===== src/rtl/fetch_stage_if.sv =====
// Instruction-memory handshake between the fetch stage (master) and the memory (slave).
// One read is outstanding at a time; the slave answers with a single-cycle imem_resp strobe.
interface fetch_stage_if;
    logic [31:0] imem_address;
    logic        imem_read;
    logic [31:0] imem_rdata;
    logic        imem_resp;

    modport master (
        output imem_address,
        output imem_read,
        input  imem_rdata,
        input  imem_resp
    );

    modport slave (
        input  imem_address,
        input  imem_read,
        output imem_rdata,
        output imem_resp
    );
endinterface


===== src/rtl/fetch_stage.sv =====
// IF stage of the 5-stage RV32I pipeline: owns the PC, runs the imem handshake and predicts next_pc
// from a 2-bit-counter BHT (conditional branches) plus direct JAL targets.
module fetch_stage #(
    parameter logic [31:0] RESET_PC     = 32'h0000_0060,
    parameter int          BHT_IDX_BITS = 6
) (
    input  logic               clk,
    input  logic               rst,
    fetch_stage_if.master      imem,
    input  logic               stall,
    input  logic               redirect,
    input  logic [31:0]        redirect_pc,
    input  logic               bht_update,
    input  logic [31:0]        bht_update_pc,
    input  logic               bht_update_taken,
    output logic [31:0]        pc_out,
    output logic [31:0]        pc_plus4_out,
    output logic [31:0]        next_pc_out,
    output logic [31:0]        instr_out,
    output logic               predicted_direction_out,
    output logic               instr_valid
);

    localparam int         BHT_SIZE  = 1 << BHT_IDX_BITS;
    localparam logic [6:0] OP_BRANCH = 7'b1100011;
    localparam logic [6:0] OP_JAL    = 7'b1101111;

    typedef enum logic [1:0] {
        FETCH   = 2'd0,
        HOLD    = 2'd1,
        DISCARD = 2'd2
    } fetch_state_t;

    fetch_state_t state, state_next;
    logic [31:0]  pc, pc_next;
    logic [31:0]  pending_pc, pending_next;
    logic [31:0]  hold_instr, hold_next;
    logic         deliver;

    logic [1:0]   bht [BHT_SIZE];

    logic [31:0]             fetch_word;
    logic [6:0]              opcode;
    logic [31:0]             b_imm;
    logic [31:0]             j_imm;
    logic [BHT_IDX_BITS-1:0] lookup_idx;
    logic [BHT_IDX_BITS-1:0] update_idx;
    logic [1:0]              lookup_counter;
    logic [31:0]             predicted_pc;
    logic                    predicted_taken;
    logic                    unused_update_bits;

    // The delivered word comes straight from memory in FETCH (zero added latency) or from the buffer in HOLD.
    assign fetch_word     = (state == HOLD) ? hold_instr : imem.imem_rdata;
    assign opcode         = fetch_word[6:0];
    assign b_imm          = {{20{fetch_word[31]}}, fetch_word[7], fetch_word[30:25],
                             fetch_word[11:8], 1'b0};
    assign j_imm          = {{12{fetch_word[31]}}, fetch_word[19:12], fetch_word[20],
                             fetch_word[30:21], 1'b0};
    assign lookup_idx     = pc[BHT_IDX_BITS+1:2];
    assign update_idx     = bht_update_pc[BHT_IDX_BITS+1:2];
    assign lookup_counter = bht[lookup_idx];
    assign unused_update_bits = ^{bht_update_pc[31:BHT_IDX_BITS+2], bht_update_pc[1:0]};

    always_comb begin
        predicted_pc    = pc + 32'd4;
        predicted_taken = 1'b0;
        if (opcode == OP_BRANCH && lookup_counter[1]) begin
            predicted_pc    = pc + b_imm;
            predicted_taken = 1'b1;
        end else if (opcode == OP_JAL) begin
            predicted_pc    = pc + j_imm;
            predicted_taken = 1'b1;
        end
    end

    // Redirect outranks everything; a redirect during an outstanding read must wait for that read to drain.
    always_comb begin
        state_next   = state;
        pc_next      = pc;
        pending_next = pending_pc;
        hold_next    = hold_instr;
        deliver      = 1'b0;
        case (state)
            FETCH: begin
                if (redirect) begin
                    if (imem.imem_resp) begin
                        pc_next = redirect_pc;
                    end else begin
                        pending_next = redirect_pc;
                        state_next   = DISCARD;
                    end
                end else if (imem.imem_resp) begin
                    if (stall) begin
                        hold_next  = imem.imem_rdata;
                        state_next = HOLD;
                    end else begin
                        deliver = 1'b1;
                    end
                end
            end
            HOLD: begin
                if (redirect) begin
                    hold_next  = '0;
                    pc_next    = redirect_pc;
                    state_next = FETCH;
                end else if (!stall) begin
                    deliver = 1'b1;
                end
            end
            DISCARD: begin
                if (imem.imem_resp) begin
                    pc_next    = redirect ? redirect_pc : pending_pc;
                    state_next = FETCH;
                end else if (redirect) begin
                    pending_next = redirect_pc;
                end
            end
            default: begin
                state_next = FETCH;
            end
        endcase
        if (deliver) begin
            pc_next    = predicted_pc;
            state_next = FETCH;
        end
    end

    always_ff @(posedge clk) begin
        if (rst) begin
            state      <= FETCH;
            pc         <= RESET_PC;
            pending_pc <= '0;
            hold_instr <= '0;
        end else begin
            state      <= state_next;
            pc         <= pc_next;
            pending_pc <= pending_next;
            hold_instr <= hold_next;
        end
    end

    // Saturating counters; a lookup of the index being updated this cycle still sees the old value.
    always_ff @(posedge clk) begin
        if (rst) begin
            for (int i = 0; i < BHT_SIZE; i++) begin
                bht[i] <= 2'b01;
            end
        end else if (bht_update) begin
            if (bht_update_taken) begin
                if (bht[update_idx] != 2'b11) begin
                    bht[update_idx] <= bht[update_idx] + 2'b01;
                end
            end else begin
                if (bht[update_idx] != 2'b00) begin
                    bht[update_idx] <= bht[update_idx] - 2'b01;
                end
            end
        end
    end

    // During the reset cycle every output is forced quiet, whatever state the registers hold.
    assign imem.imem_read          = !rst && (state != HOLD);
    assign imem.imem_address       = rst ? 32'd0 : pc;
    assign instr_valid             = !rst && deliver;
    assign pc_out                  = rst ? 32'd0 : pc;
    assign pc_plus4_out            = rst ? 32'd0 : (pc + 32'd4);
    assign next_pc_out             = rst ? 32'd0 : predicted_pc;
    assign instr_out               = rst ? 32'd0 : fetch_word;
    assign predicted_direction_out = !rst && predicted_taken;

endmodule


===== src/flat_wrapper.sv =====
// flat-port wrapper written by rule: the top's interface ports become plain ports
module fetch_stage_flat 
#(
    parameter logic [31:0] RESET_PC     = 32'h0000_0060,
    parameter int          BHT_IDX_BITS = 6
)
  (clk, rst, stall, redirect, redirect_pc, bht_update, bht_update_pc, bht_update_taken, pc_out, pc_plus4_out, next_pc_out, instr_out, predicted_direction_out, instr_valid, imem_imem_address, imem_imem_read, imem_imem_rdata, imem_imem_resp);
  fetch_stage_if imem_i ();
  input  logic clk;
  input  logic rst;
  input  logic stall;
  input  logic redirect;
  input  logic [31:0] redirect_pc;
  input  logic bht_update;
  input  logic [31:0] bht_update_pc;
  input  logic bht_update_taken;
  output logic [31:0] pc_out;
  output logic [31:0] pc_plus4_out;
  output logic [31:0] next_pc_out;
  output logic [31:0] instr_out;
  output logic predicted_direction_out;
  output logic instr_valid;
  output wire logic [$bits(imem_i.imem_address)-1:0] imem_imem_address;
  output wire logic [$bits(imem_i.imem_read)-1:0] imem_imem_read;
  input wire logic [$bits(imem_i.imem_rdata)-1:0] imem_imem_rdata;
  input wire logic [$bits(imem_i.imem_resp)-1:0] imem_imem_resp;
  assign imem_imem_address = imem_i.imem_address;
  assign imem_imem_read = imem_i.imem_read;
  assign imem_i.imem_rdata = imem_imem_rdata;
  assign imem_i.imem_resp = imem_imem_resp;
  fetch_stage #(.RESET_PC(RESET_PC), .BHT_IDX_BITS(BHT_IDX_BITS)) u_core (.clk(clk), .rst(rst), .imem(imem_i), .stall(stall), .redirect(redirect), .redirect_pc(redirect_pc), .bht_update(bht_update), .bht_update_pc(bht_update_pc), .bht_update_taken(bht_update_taken), .pc_out(pc_out), .pc_plus4_out(pc_plus4_out), .next_pc_out(next_pc_out), .instr_out(instr_out), .predicted_direction_out(predicted_direction_out), .instr_valid(instr_valid));
endmodule

===== config.mk =====
export PLATFORM = asap7
export DESIGN_NAME = fetch_stage_flat
export DESIGN_NICKNAME = d
export VERILOG_FILES = /design/src/rtl/fetch_stage_if.sv /design/src/rtl/fetch_stage.sv /design/src/flat_wrapper.sv
export SDC_FILE = /design/constraint.sdc
export NUM_CORES = 1
export LEC_CHECK = 0
export BUFFER_PORTS_ARGS = -buffer_cell BUFx2_ASAP7_75t_R
export CAP_MARGIN = 15
export CORE_ASPECT_RATIO = 0.8
export CORE_UTILIZATION = 57
export CORNER = BC
export CTS_CLUSTER_SIZE = 16
export DETAILED_ROUTE_END_ITERATION = 16
export PLACE_DENSITY = 0.82
export SLEW_MARGIN = 10
export SYNTH_ARGS = -nofsm -noshare
export SYNTH_HDL_FRONTEND = slang
export SYNTH_SLANG_ARGS = --single-unit

===== constraint.sdc =====
# times in ps, capacitances in fF
create_clock -name clk -period 730 [get_ports clk]
set_input_delay 182.5 -clock clk [delete_from_list [all_inputs] [get_ports clk]]
set_output_delay 182.5 -clock clk [all_outputs]
set_load 2 [all_outputs]

==> results of run 1 <==
## placed cells by master, fill, tap and decap left out, types with 3 or more instances in the layout
| cell type | instances |
|---|---|
| AO211x2 | 9 |
| AO21x1 | 239 |
| OAI21x1 | 23 |
| OAI22x1 | 4 |
| AO221x1 | 19 |
| BUFx8 | 3 |
| NAND3x1 | 4 |
| OR3x1 | 123 |
| AOI221x1 | 3 |
| BUFx3 | 33 |
| MAJx2 | 14 |
| NOR3x1 | 31 |
| BUFx6f | 4 |
| AND4x1 | 52 |
| NOR2x1 | 188 |
| OA22x2 | 43 |
| OR5x1 | 5 |
| BUFx16f | 15 |
| XOR2x2 | 14 |
| BUFx2 | 241 |
| AND2x2 | 109 |
| AOI21x1 | 21 |
| OA31x2 | 3 |
| INVx1 | 171 |
| XNOR2x2 | 70 |
| AO32x1 | 27 |
| AO22x1 | 8 |
| NAND2x1 | 214 |
| AOI211x1 | 36 |
| OA211x2 | 142 |
| OA222x2 | 15 |
| OA21x2 | 150 |
| AO31x2 | 5 |
| AOI22x1 | 6 |
| AND3x1 | 160 |
| DFFHQNx1 | 230 |
| OR2x2 | 65 |
| OR4x1 | 50 |
| OA33x2 | 6 |
## per-layer routing
metal / vias up / routed length [um] / GRT usage
M7: - / 0 / 0
M2: 13300 / 2800 / 0.384
M5: 6 / 273 / 0.0297
M3: 2677 / 3560 / 0.283
M4: 322 / 1570 / 0.0675
M6: 0 / 2 / 0
M1: 9003 / - / -
## stage by stage
step | cell area [um2] | instances | util
after floorplan | 290 | 2533 | -
after global placement | 298 | 2740 | 0.592
after detailed placement | 298 | 2740 | 0.592
after CTS | 304 | 2763 | 0.604
after global routing | 304 | 2763 | 0.604
final | 304 | 2763 | 0.604
## power by group
group | switching, mW | internal [mW] | leakage, nW
logic | 0.248 | 0.212 | 163
clock network | 0.188 | 0.215 | 5.76
registers | 0.0314 | 0.504 | 35.4
total | 0.468 | 0.931 | 204
## layout make-up
class	instances	area share
timing repair buffer	276	0.0689
clock buffer	21	0.0183
multi-input combinational	1872	0.645
inverter	174	0.0253
tap	186	0.0178
sequential	232	0.223
clock inverter	2	0.00158
## flip-flops by register name (all words and copies together) (netlist names), named ones only
register / cells
u_core.pc: 32
u_core.bht: 128
u_core.hold_instr: 32
u_core.pending_pc: 32
u_core.state: 2
## worst max path at each step
stage                   startpoint               to  slack [ps]
2_1_floorplan  imem_imem_rdata[21]  next_pc_out[17]          84
3_3_place_gp   imem_imem_rdata[21]  next_pc_out[17]          39
3_5_place_dp   imem_imem_rdata[21]  next_pc_out[17]          40
4_1_cts        imem_imem_rdata[21]  next_pc_out[17]          38
5_1_grt            u_core.state[0]  next_pc_out[23]          28
6_report       imem_imem_rdata[21]  next_pc_out[17]          34
## worst reg2reg max path, stage by stage, from the launching register on
cell and delay [ps]:
DFFHQNx2 61, INVx2 34, BUFx6f 35, OR3x1 36, AND2x2 54, BUFx3 52, XNOR2x2 32, OR5x1 41
AO21x1 22, OR3x1 22, AND3x1 17, OAI21x1 12, AO32x2 22
## logic make-up (layout without fill, tap and decap cells)
family | Yosys count | after routing | synth area share
AND/OR/NAND/NOR | 1007 | 1007 | 0.318
AO/OA/AOI/OAI | 764 | 764 | 0.303
buffers and inverters | 429 | 473 | 0.0914
flip-flops | 232 | 232 | 0.233
XOR/XNOR | 85 | 85 | 0.0470
adder cells (fa/ha/maj) | 16 | 16 | 0.00773
==> flow_metrics.env, run 1 <==
export IMPL_max_cap_viol_count=0
export IMPL_r2r_slack_ps=280
export IMPL_grtUsageTotal=0.156
export IMPL_syn_to_final_growth_pct=4.68
export IMPL_path_depth=16
export IMPL_hpwl_um=5930
export IMPL_path_buf_inv=4
export IMPL_period_needed_ps=696
export IMPL_core_area_um2=503
export IMPL_worstPathCellList="BUFx2 > INVx1 > AO211x2 > AND2x2 > FAx1 > INVx1 > AO21x1 > AO33x2 > OA221x2 > OA211x2 > XOR2x2 > OA211x2 > AO21x1 > XNOR2x2 > AND2x2 > BUFx2"
export IMPL_cts_setup_buffers=0
export IMPL_multi_input_area_um2=196
export IMPL_setup_tns_ps=0
export IMPL_synth_yosys_seq_area_share=0.233
export IMPL_fin_crit_sh=0.953
export IMPL_post_cts_resized=0
export IMPL_path_clk_slew_ps=11
export IMPL_total_power_mw=1.40
export IMPL_critPathCaptureType="primary output"
export IMPL_ys_async_sr_fraction=0
export IMPL_hold_depth=1
export IMPL_synth_fp_nets=2638
export IMPL_whs_ps=40.6
export IMPL_ant_nets=0
export IMPL_outcome="complete, no violations"
export IMPL_rows=74
export IMPL_hold_start="u_core.hold_instr[8]"
export IMPL_power_leakage_nw=204
export IMPL_yosysUniqueCellTypes=48
export IMPL_firstDrtPassIters=4
export IMPL_cp_arrival_ps=513
export IMPL_cts_max_level=1
export IMPL_place_ws_ps=39.5
export IMPL_hold_path_class="flop to flop"
export IMPL_yosysMostFrequentCell="BUFx2"
export IMPL_power_density_nw_per_um2=4600
export IMPL_drive_gt1_frac=0.372
export IMPL_cp_top_family="compound AO/OA/AOI/OAI gates"
export IMPL_routed_wirelength_um=8210
export IMPL_numCtsBuffers=18
export IMPL_required_ps=548
export IMPL_avgSynthCellArea_um2=0.115
export IMPL_insertion_delay_ps=69
export IMPL_slew_headroom=0.0135
export IMPL_finClkSkew_ps=6.79
export IMPL_reg2reg_from="u_core.state[1]"
export IMPL_cts_root_buffer="BUFx8"
export IMPL_routed_via_density=9.16
export IMPL_hold_buffers=0
export IMPL_ys_flop_type="DFFHQNx1"
export IMPL_max_freq_mhz=1440
export IMPL_yosysWarnings=1
export IMPL_n_fill_cell=2535
export IMPL_synth_top_cells_by_area="DFFHQNx1 (23%), AO21x1 (7.2%), NAND2x1 (6.4%)"
export IMPL_wl_per_cell_um=2.97
export IMPL_drtIter0Drc=874
export IMPL_path_max_fanout=5
export IMPL_yosys_top_cells_count="BUFx2 (243), AO21x1 (239), DFFHQNx1 (232), NAND2x1 (214), NOR2x1 (188)"
export IMPL_start_util=0.577
export IMPL_clockBufferDepth=3
export IMPL_final_hold_violation_count=0
export IMPL_vias=25300
export IMPL_cp_slowest_stage_delay_ps=32
export IMPL_slew_violations=0
export IMPL_pin_count=266
export IMPL_tightest_slew_ps=316
export IMPL_worstSetupPathType="input port to primary output"
export IMPL_synth_top_area_frac=0.233
export IMPL_hold_path_end="u_core.hold_instr[8]"
export IMPL_max_vdd_ir_drop_uv=2230
export IMPL_drc_errors=0
export IMPL_reg2reg_depth=12
export IMPL_num_antenna_cells=0
export IMPL_worstReg2RegEnd="u_core.pc[31]"
export IMPL_grt_pass1_wl_um=12000
export IMPL_worst_slack_ps=34.4
export IMPL_cts_tree="done"
export IMPL_die_w_um=27.2
export IMPL_startpoint_type="input port"
export IMPL_die_area_um2=604
export IMPL_first_global_vias=21500
export IMPL_seq_area_um2=67.7
export IMPL_setup_violations=0
export IMPL_numPortBuffers=239
export IMPL_gp_routability_congestion=0.657
export IMPL_ys_ff_latch=232
export IMPL_rsz0062_at_grt="no"
export IMPL_dieHeight_um=22.2
export IMPL_synthCells=2533
export IMPL_synth_top_cell_by_area="DFFHQNx1"
export IMPL_cts_sinks=232
export IMPL_netlist_area_um2=290
export IMPL_cpMaxStageDelayCell="FAx1"
export IMPL_grt_max_degree=87
export IMPL_grt_overflow_total=0
export IMPL_layout_nets=2679
Power figures use the tool's default switching activity.
==> run 2: changes to the inputs <==
==> constraint.sdc (replaced) <==
# times in ps, capacitances in fF
create_clock -name clk -period 730 [get_ports clk]
set_input_delay 182.5 -clock clk [delete_from_list [all_inputs] [get_ports clk]]
set_output_delay 182.5 -clock clk [all_outputs]
set_load 1 [all_outputs]
==> flow_metrics.env, run 2 (same netlist as run 1, synthesis figures left out) <==
export IMPL_largest_register="u_core.bht"
export IMPL_grt_overflow_total=0
export IMPL_cts_tree="done"
export IMPL_vias=25400
export IMPL_outcome="complete, no violations"
export IMPL_num_antenna_cells=0
export IMPL_start_util=0.577
export IMPL_max_cap_viol_count=0
export IMPL_slew_violations=0
export IMPL_rows=74
export IMPL_numPortBuffers=239
export IMPL_path_max_fanout=56
export IMPL_die_area_um2=604
export IMPL_clockBufferDepth=3
export IMPL_grt_pass1_wl_um=12100
export IMPL_reg2reg_from="u_core.state[1]"
export IMPL_hold_path_class="flop to flop"
export IMPL_post_cts_resized=0
export IMPL_cp_arrival_ps=525
export IMPL_ant_nets=0
export IMPL_die_w_um=27.2
export IMPL_hpwl_um=5910
export IMPL_drtIter0Drc=956
export IMPL_period_needed_ps=708
export IMPL_routed_via_density=9.19
export IMPL_mostFrequentLayoutCells="BUFx2 (241), AO21x1 (239), DFFHQNx1 (230), NAND2x1 (214), NOR2x1 (188)"
export IMPL_r2r_slack_ps=267
export IMPL_cts_setup_buffers=0
export IMPL_rsz0062_at_grt="no"
export IMPL_first_global_vias=21800
export IMPL_largest_register_ffs=128
export IMPL_finClkSkew_ps=7.41
export IMPL_wl_per_cell_um=2.98
export IMPL_critPathLaunch="u_core.state[1]"
export IMPL_reg2reg_depth=12
export IMPL_total_power_mw=1.40
export IMPL_wl_m4_um=1610
export IMPL_worstReg2RegEnd="u_core.pc[31]"
export IMPL_path_clk_slew_ps=13
export IMPL_slew_headroom=0.162
export IMPL_max_freq_mhz=1410
export IMPL_setup_worst_path_end="next_pc_out[30]"
export IMPL_gp_routability_congestion=0.657
export IMPL_power_leakage_nw=205
export IMPL_numCtsBuffers=18
export IMPL_final_core_util=0.605
export IMPL_firstDrtPassIters=4
export IMPL_required_ps=548
export IMPL_setup_tns_ps=0
export IMPL_layout_nets=2680
export IMPL_syn_to_final_growth_pct=4.80
export IMPL_power_density_nw_per_um2=4590
export IMPL_hold_buffers=0
export IMPL_startpoint_type="flop"
export IMPL_m3WireLength_um=3550
export IMPL_max_vdd_ir_drop_uv=2190
export IMPL_worstSetupPathType="flop to primary output"
export IMPL_drive_gt1_frac=0.372
export IMPL_pin_count=266
export IMPL_cts_root_buffer="BUFx8"
export IMPL_tightest_slew_ps=268
export IMPL_critPathCaptureType="primary output"
export IMPL_final_hold_violation_count=0
export IMPL_routed_wirelength_um=8230
export IMPL_grtUsageTotal=0.157
export IMPL_m2Wirelength_um=2740
export IMPL_setup_violations=0
export IMPL_cts_sinks=232
export IMPL_grt_max_degree=87
export IMPL_fin_crit_sh=0.970
export IMPL_insertion_delay_ps=70
export IMPL_hold_depth=1
export IMPL_layout_commonest_cell="BUFx2"
export IMPL_drc_errors=0
export IMPL_dieHeight_um=22.2
export IMPL_cts_max_level=1
export IMPL_core_area_um2=503
==> run 2: how the worst min path moves through the flow <==
stage,slack [ps],start,endpoint
after floorplan,39,u_core.hold_instr[8],u_core.hold_instr[8]
after global placement,40,u_core.hold_instr[9],u_core.hold_instr[9]
after detailed placement,40,u_core.hold_instr[9],u_core.hold_instr[9]
after CTS,41,u_core.hold_instr[9],u_core.hold_instr[9]
after global routing,42,u_core.hold_instr[22],u_core.hold_instr[22]
final,41,u_core.hold_instr[9],u_core.hold_instr[9]
==> run 2: critical path, cell delays in order, from the launching register on <==
cell	delay [ps]
DFFHQNx2	61
INVx2	24
BUFx3	47
OR3x1	36
BUFx3	25
NAND2x1	46
OA21x2	33
OR3x1	16
OA222x2	25
OA21x2	24
OA21x2	20
XOR2x2	20
AO21x1	15
OA211x2	24
BUFx2	16
==> run 2: per-layer routing <==
layer	vias to the layer above	track usage	share of wire
M1	9006	-	-
M2	13300	0.385	0.33
M3	2722	0.281	0.43
M4	339	0.0681	0.20
M5	14	0.0356	0.037
M6	2	0	0.0016
M7	-	0	0.00024
==> run 2: cell type report <==
class                   count  area [um2]
multi-input cells        1872         196
inverters                 174        7.68
flip-flops and latches    232        67.7
repair buffers            277        21.2
clock buffers              22        5.67
fillers                  2578         199
well taps                 186        5.42
clock inverters             2       0.452
==> run 2: report_power, final <==
part	leakage, nW	internal (mW)	switching, mW
combinational	164	0.211	0.242
clock	5.82	0.218	0.190
sequential	35.4	0.504	0.0316
total	205	0.933	0.463
==> run 2: per-stage QoR <==
step                std cells  hold WS (ps)  worst slack, ps  area, um2
floorplan                2533          38.8             85.7        290
global placement         2740          39.8             41.1        298
detailed placement       2740          40.0             40.8        298
CTS                      2764          41.2             34.3        304
global route             2765          42.4             10.9        304
finish                   2765          41.2             22.0        304
==> run 3: changes to the inputs <==
--- a/config.mk
+++ b/config.mk
@@ -5,6 +5,7 @@
 export SDC_FILE = /design/constraint.sdc
 export NUM_CORES = 1
 export LEC_CHECK = 0
+export ABC_AREA = 1
 export BUFFER_PORTS_ARGS = -buffer_cell BUFx2_ASAP7_75t_R
 export CAP_MARGIN = 15
 export CORE_ASPECT_RATIO = 0.8
@@ -12,7 +13,7 @@
 export CORNER = BC
 export CTS_CLUSTER_SIZE = 16
 export DETAILED_ROUTE_END_ITERATION = 16
-export PLACE_DENSITY = 0.82
+export PLACE_DENSITY = 0.81
 export SLEW_MARGIN = 10
 export SYNTH_ARGS = -nofsm -noshare
 export SYNTH_HDL_FRONTEND = slang
==> flow_metrics.env, run 3 <==
export IMPL_outcome="complete, no violations"
export IMPL_rsz0062_at_grt="no"
export IMPL_synth_yosys_seq_area_share=0.209
export IMPL_drive_gt1_frac=0.228
export IMPL_power_leakage_nw=211
export IMPL_hold_start="u_core.bht[16][0]"
export IMPL_startpoint_type="flop"
export IMPL_drc_errors=0
export IMPL_grt_overflow_total=0
export IMPL_hold_buffers=0
export IMPL_cp_arrival_ps=526
export IMPL_yosysWarnings=1
export IMPL_drtIter0Drc=565
export IMPL_synth_fp_nets=2957
export IMPL_period_needed_ps=709
export IMPL_max_vdd_ir_drop_uv=3330
export IMPL_largest_register_ffs=128
export IMPL_seq_area_um2=67.7
export IMPL_ys_ff_latch=232
export IMPL_insertion_delay_ps=71
export IMPL_avgSynthCellArea_um2=0.113
export IMPL_first_global_vias=23400
export IMPL_hold_path_end="u_core.bht[16][0]"
export IMPL_total_power_mw=1.47
export IMPL_dieHeight_um=23.3
export IMPL_worstReg2RegEnd="u_core.pc[25]"
export IMPL_fin_crit_sh=0.971
export IMPL_yosys_top_cells_count="NAND2x1 (363), INVx1 (297), AOI21x1 (294), NOR2x1 (276), OAI21x1 (258)"
export IMPL_gp_routability_congestion=0.685
export IMPL_critPathCaptureType="primary output"
export IMPL_reg2reg_from="u_core.state[1]"
export IMPL_multi_input_area_um2=223
export IMPL_clockBufferDepth=3
export IMPL_cts_sinks=232
export IMPL_syn_to_final_growth_pct=4.80
export IMPL_cts_tree="done"
export IMPL_layout_commonest_cell="NAND2x1"
export IMPL_tightest_slew_ps=262
export IMPL_firstDrtPassIters=7
export IMPL_max_cap_viol_count=0
export IMPL_largest_register="u_core.bht"
export IMPL_hold_depth=1
export IMPL_path_clk_slew_ps=12
export IMPL_yosysUniqueCellTypes=39
export IMPL_post_cts_resized=0
export IMPL_worstSetupPathType="flop to primary output"
export IMPL_path_max_fanout=28
export IMPL_reg2reg_depth=12
export IMPL_layout_nets=3036
export IMPL_finClkSkew_ps=8.57
export IMPL_grtUsageTotal=0.156
export IMPL_start_util=0.578
export IMPL_ys_flop_type="DFFHQNx1"
export IMPL_cts_max_level=1
export IMPL_required_ps=548
export IMPL_netlist_area_um2=324
export IMPL_wl_per_cell_um=2.84
export IMPL_synth_top_area_frac=0.209
export IMPL_vias=26300
export IMPL_setup_tns_ps=0
export IMPL_slew_violations=0
export IMPL_synthCells=2852
export IMPL_num_antenna_cells=0
export IMPL_ys_async_sr_fraction=0
export IMPL_numPortBuffers=239
export IMPL_r2r_slack_ps=272
export IMPL_mostFrequentLayoutCells="NAND2x1 (363), INVx1 (294), AOI21x1 (294), NOR2x1 (276), OAI21x1 (258)"
export IMPL_power_density_nw_per_um2=4340
export IMPL_final_hold_violation_count=0
export IMPL_synth_top_cells_by_area="DFFHQNx1 (21%), AOI21x1 (11%), NAND2x1 (9.8%)"
export IMPL_numCtsBuffers=18
export IMPL_rows=78
export IMPL_die_w_um=28.6
export IMPL_synth_top_cell_by_area="DFFHQNx1"
export IMPL_hold_path_class="flop to flop"
export IMPL_pin_count=266
export IMPL_cts_setup_buffers=0
export IMPL_grt_pass1_wl_um=13200
export IMPL_ant_nets=0
export IMPL_n_fill_cell=2866
export IMPL_hpwl_um=6920
export IMPL_setup_violations=0
export IMPL_routed_via_density=8.41
export IMPL_core_area_um2=560
export IMPL_grt_max_degree=67
export IMPL_yosysMostFrequentCell="NAND2x1"
export IMPL_max_freq_mhz=1410
export IMPL_slew_headroom=0.182
export IMPL_routed_wirelength_um=8900
export IMPL_cts_root_buffer="BUFx8"
export IMPL_die_area_um2=667
## run 3: where the power goes
group / internal, mW / total (mW) / switching [mW]
sequential: 0.507 / 0.532 / 0.0259
combinational: 0.195 / 0.532 / 0.337
clock: 0.216 / 0.408 / 0.192
total: 0.918 / 1.47 / 0.555
## run 3: cell families (layout without fill, tap and decap cells)
| group | after synthesis | count (layout) | synth area share |
|---|---|---|---|
| AOI/OAI and AO/OA | 923 | 923 | 0.311 |
| xor gates and xnor gates | 65 | 65 | 0.0322 |
| adders and majority gates | 5 | 5 | 0.00248 |
| buffers and inverters | 539 | 620 | 0.100 |
| DFF | 232 | 232 | 0.209 |
| and+or+nand+nor | 1088 | 1088 | 0.345 |
## run 3: critical path: stages, from the launching register on
cell	delay [ps]
DFFHQNx1	75
NAND2x2	60
AND2x2	23
AO21x1	18
AND3x1	34
AND2x4	38
INVx1	57
BUFx3	42
NAND2x1	18
NAND2x1	9
AOI21x1	17
OA21x2	21
BUFx2	15
## run 3: through the flow
step           hold WS [ps]  utilization  setup slack [ps]  instances  instance area (um2)
6_report               36.1        0.606              21.3       3129                  339
5_1_grt                36.8        0.606              10.2       3129                  339
4_1_cts                35.9        0.606              35.7       3129                  339
3_5_place_dp           35.6        0.595              51.1       3107                  333
3_3_place_gp           35.3        0.594              52.0       3105                  333
2_1_floorplan          34.4            -               129       2852                  324
## run 3: cell type report
class                   instances  share of cell area
multi-input cells            2081               0.659
flip-flops and latches        232               0.200
repair buffers                287              0.0658
inverters                     311              0.0412
well taps                     196              0.0169
clock buffers                  20              0.0164
clock inverters                 2             0.00133
## run 3: worst max path at each step
stage,start,slack [ps],endpoint,cells past startpoint
2_1_floorplan,imem_imem_rdata[31],129,next_pc_out[26],15
3_3_place_gp,imem_imem_rdata[4],52,next_pc_out[31],13
3_5_place_dp,imem_imem_rdata[4],51,next_pc_out[31],13
4_1_cts,u_core.state[1],36,next_pc_out[31],12
5_1_grt,u_core.state[1],10,next_pc_out[31],12
6_report,u_core.state[1],21,next_pc_out[31],12
## run 3: per-layer routing
metal	wire length (um)	track usage	part of all wire
M2	3180	0.379	0.36
M3	3920	0.291	0.44
M4	1500	0.0673	0.17
M5	290	0.0255	0.033
M6	11	0.00174	0.0012
M7	0	0	0
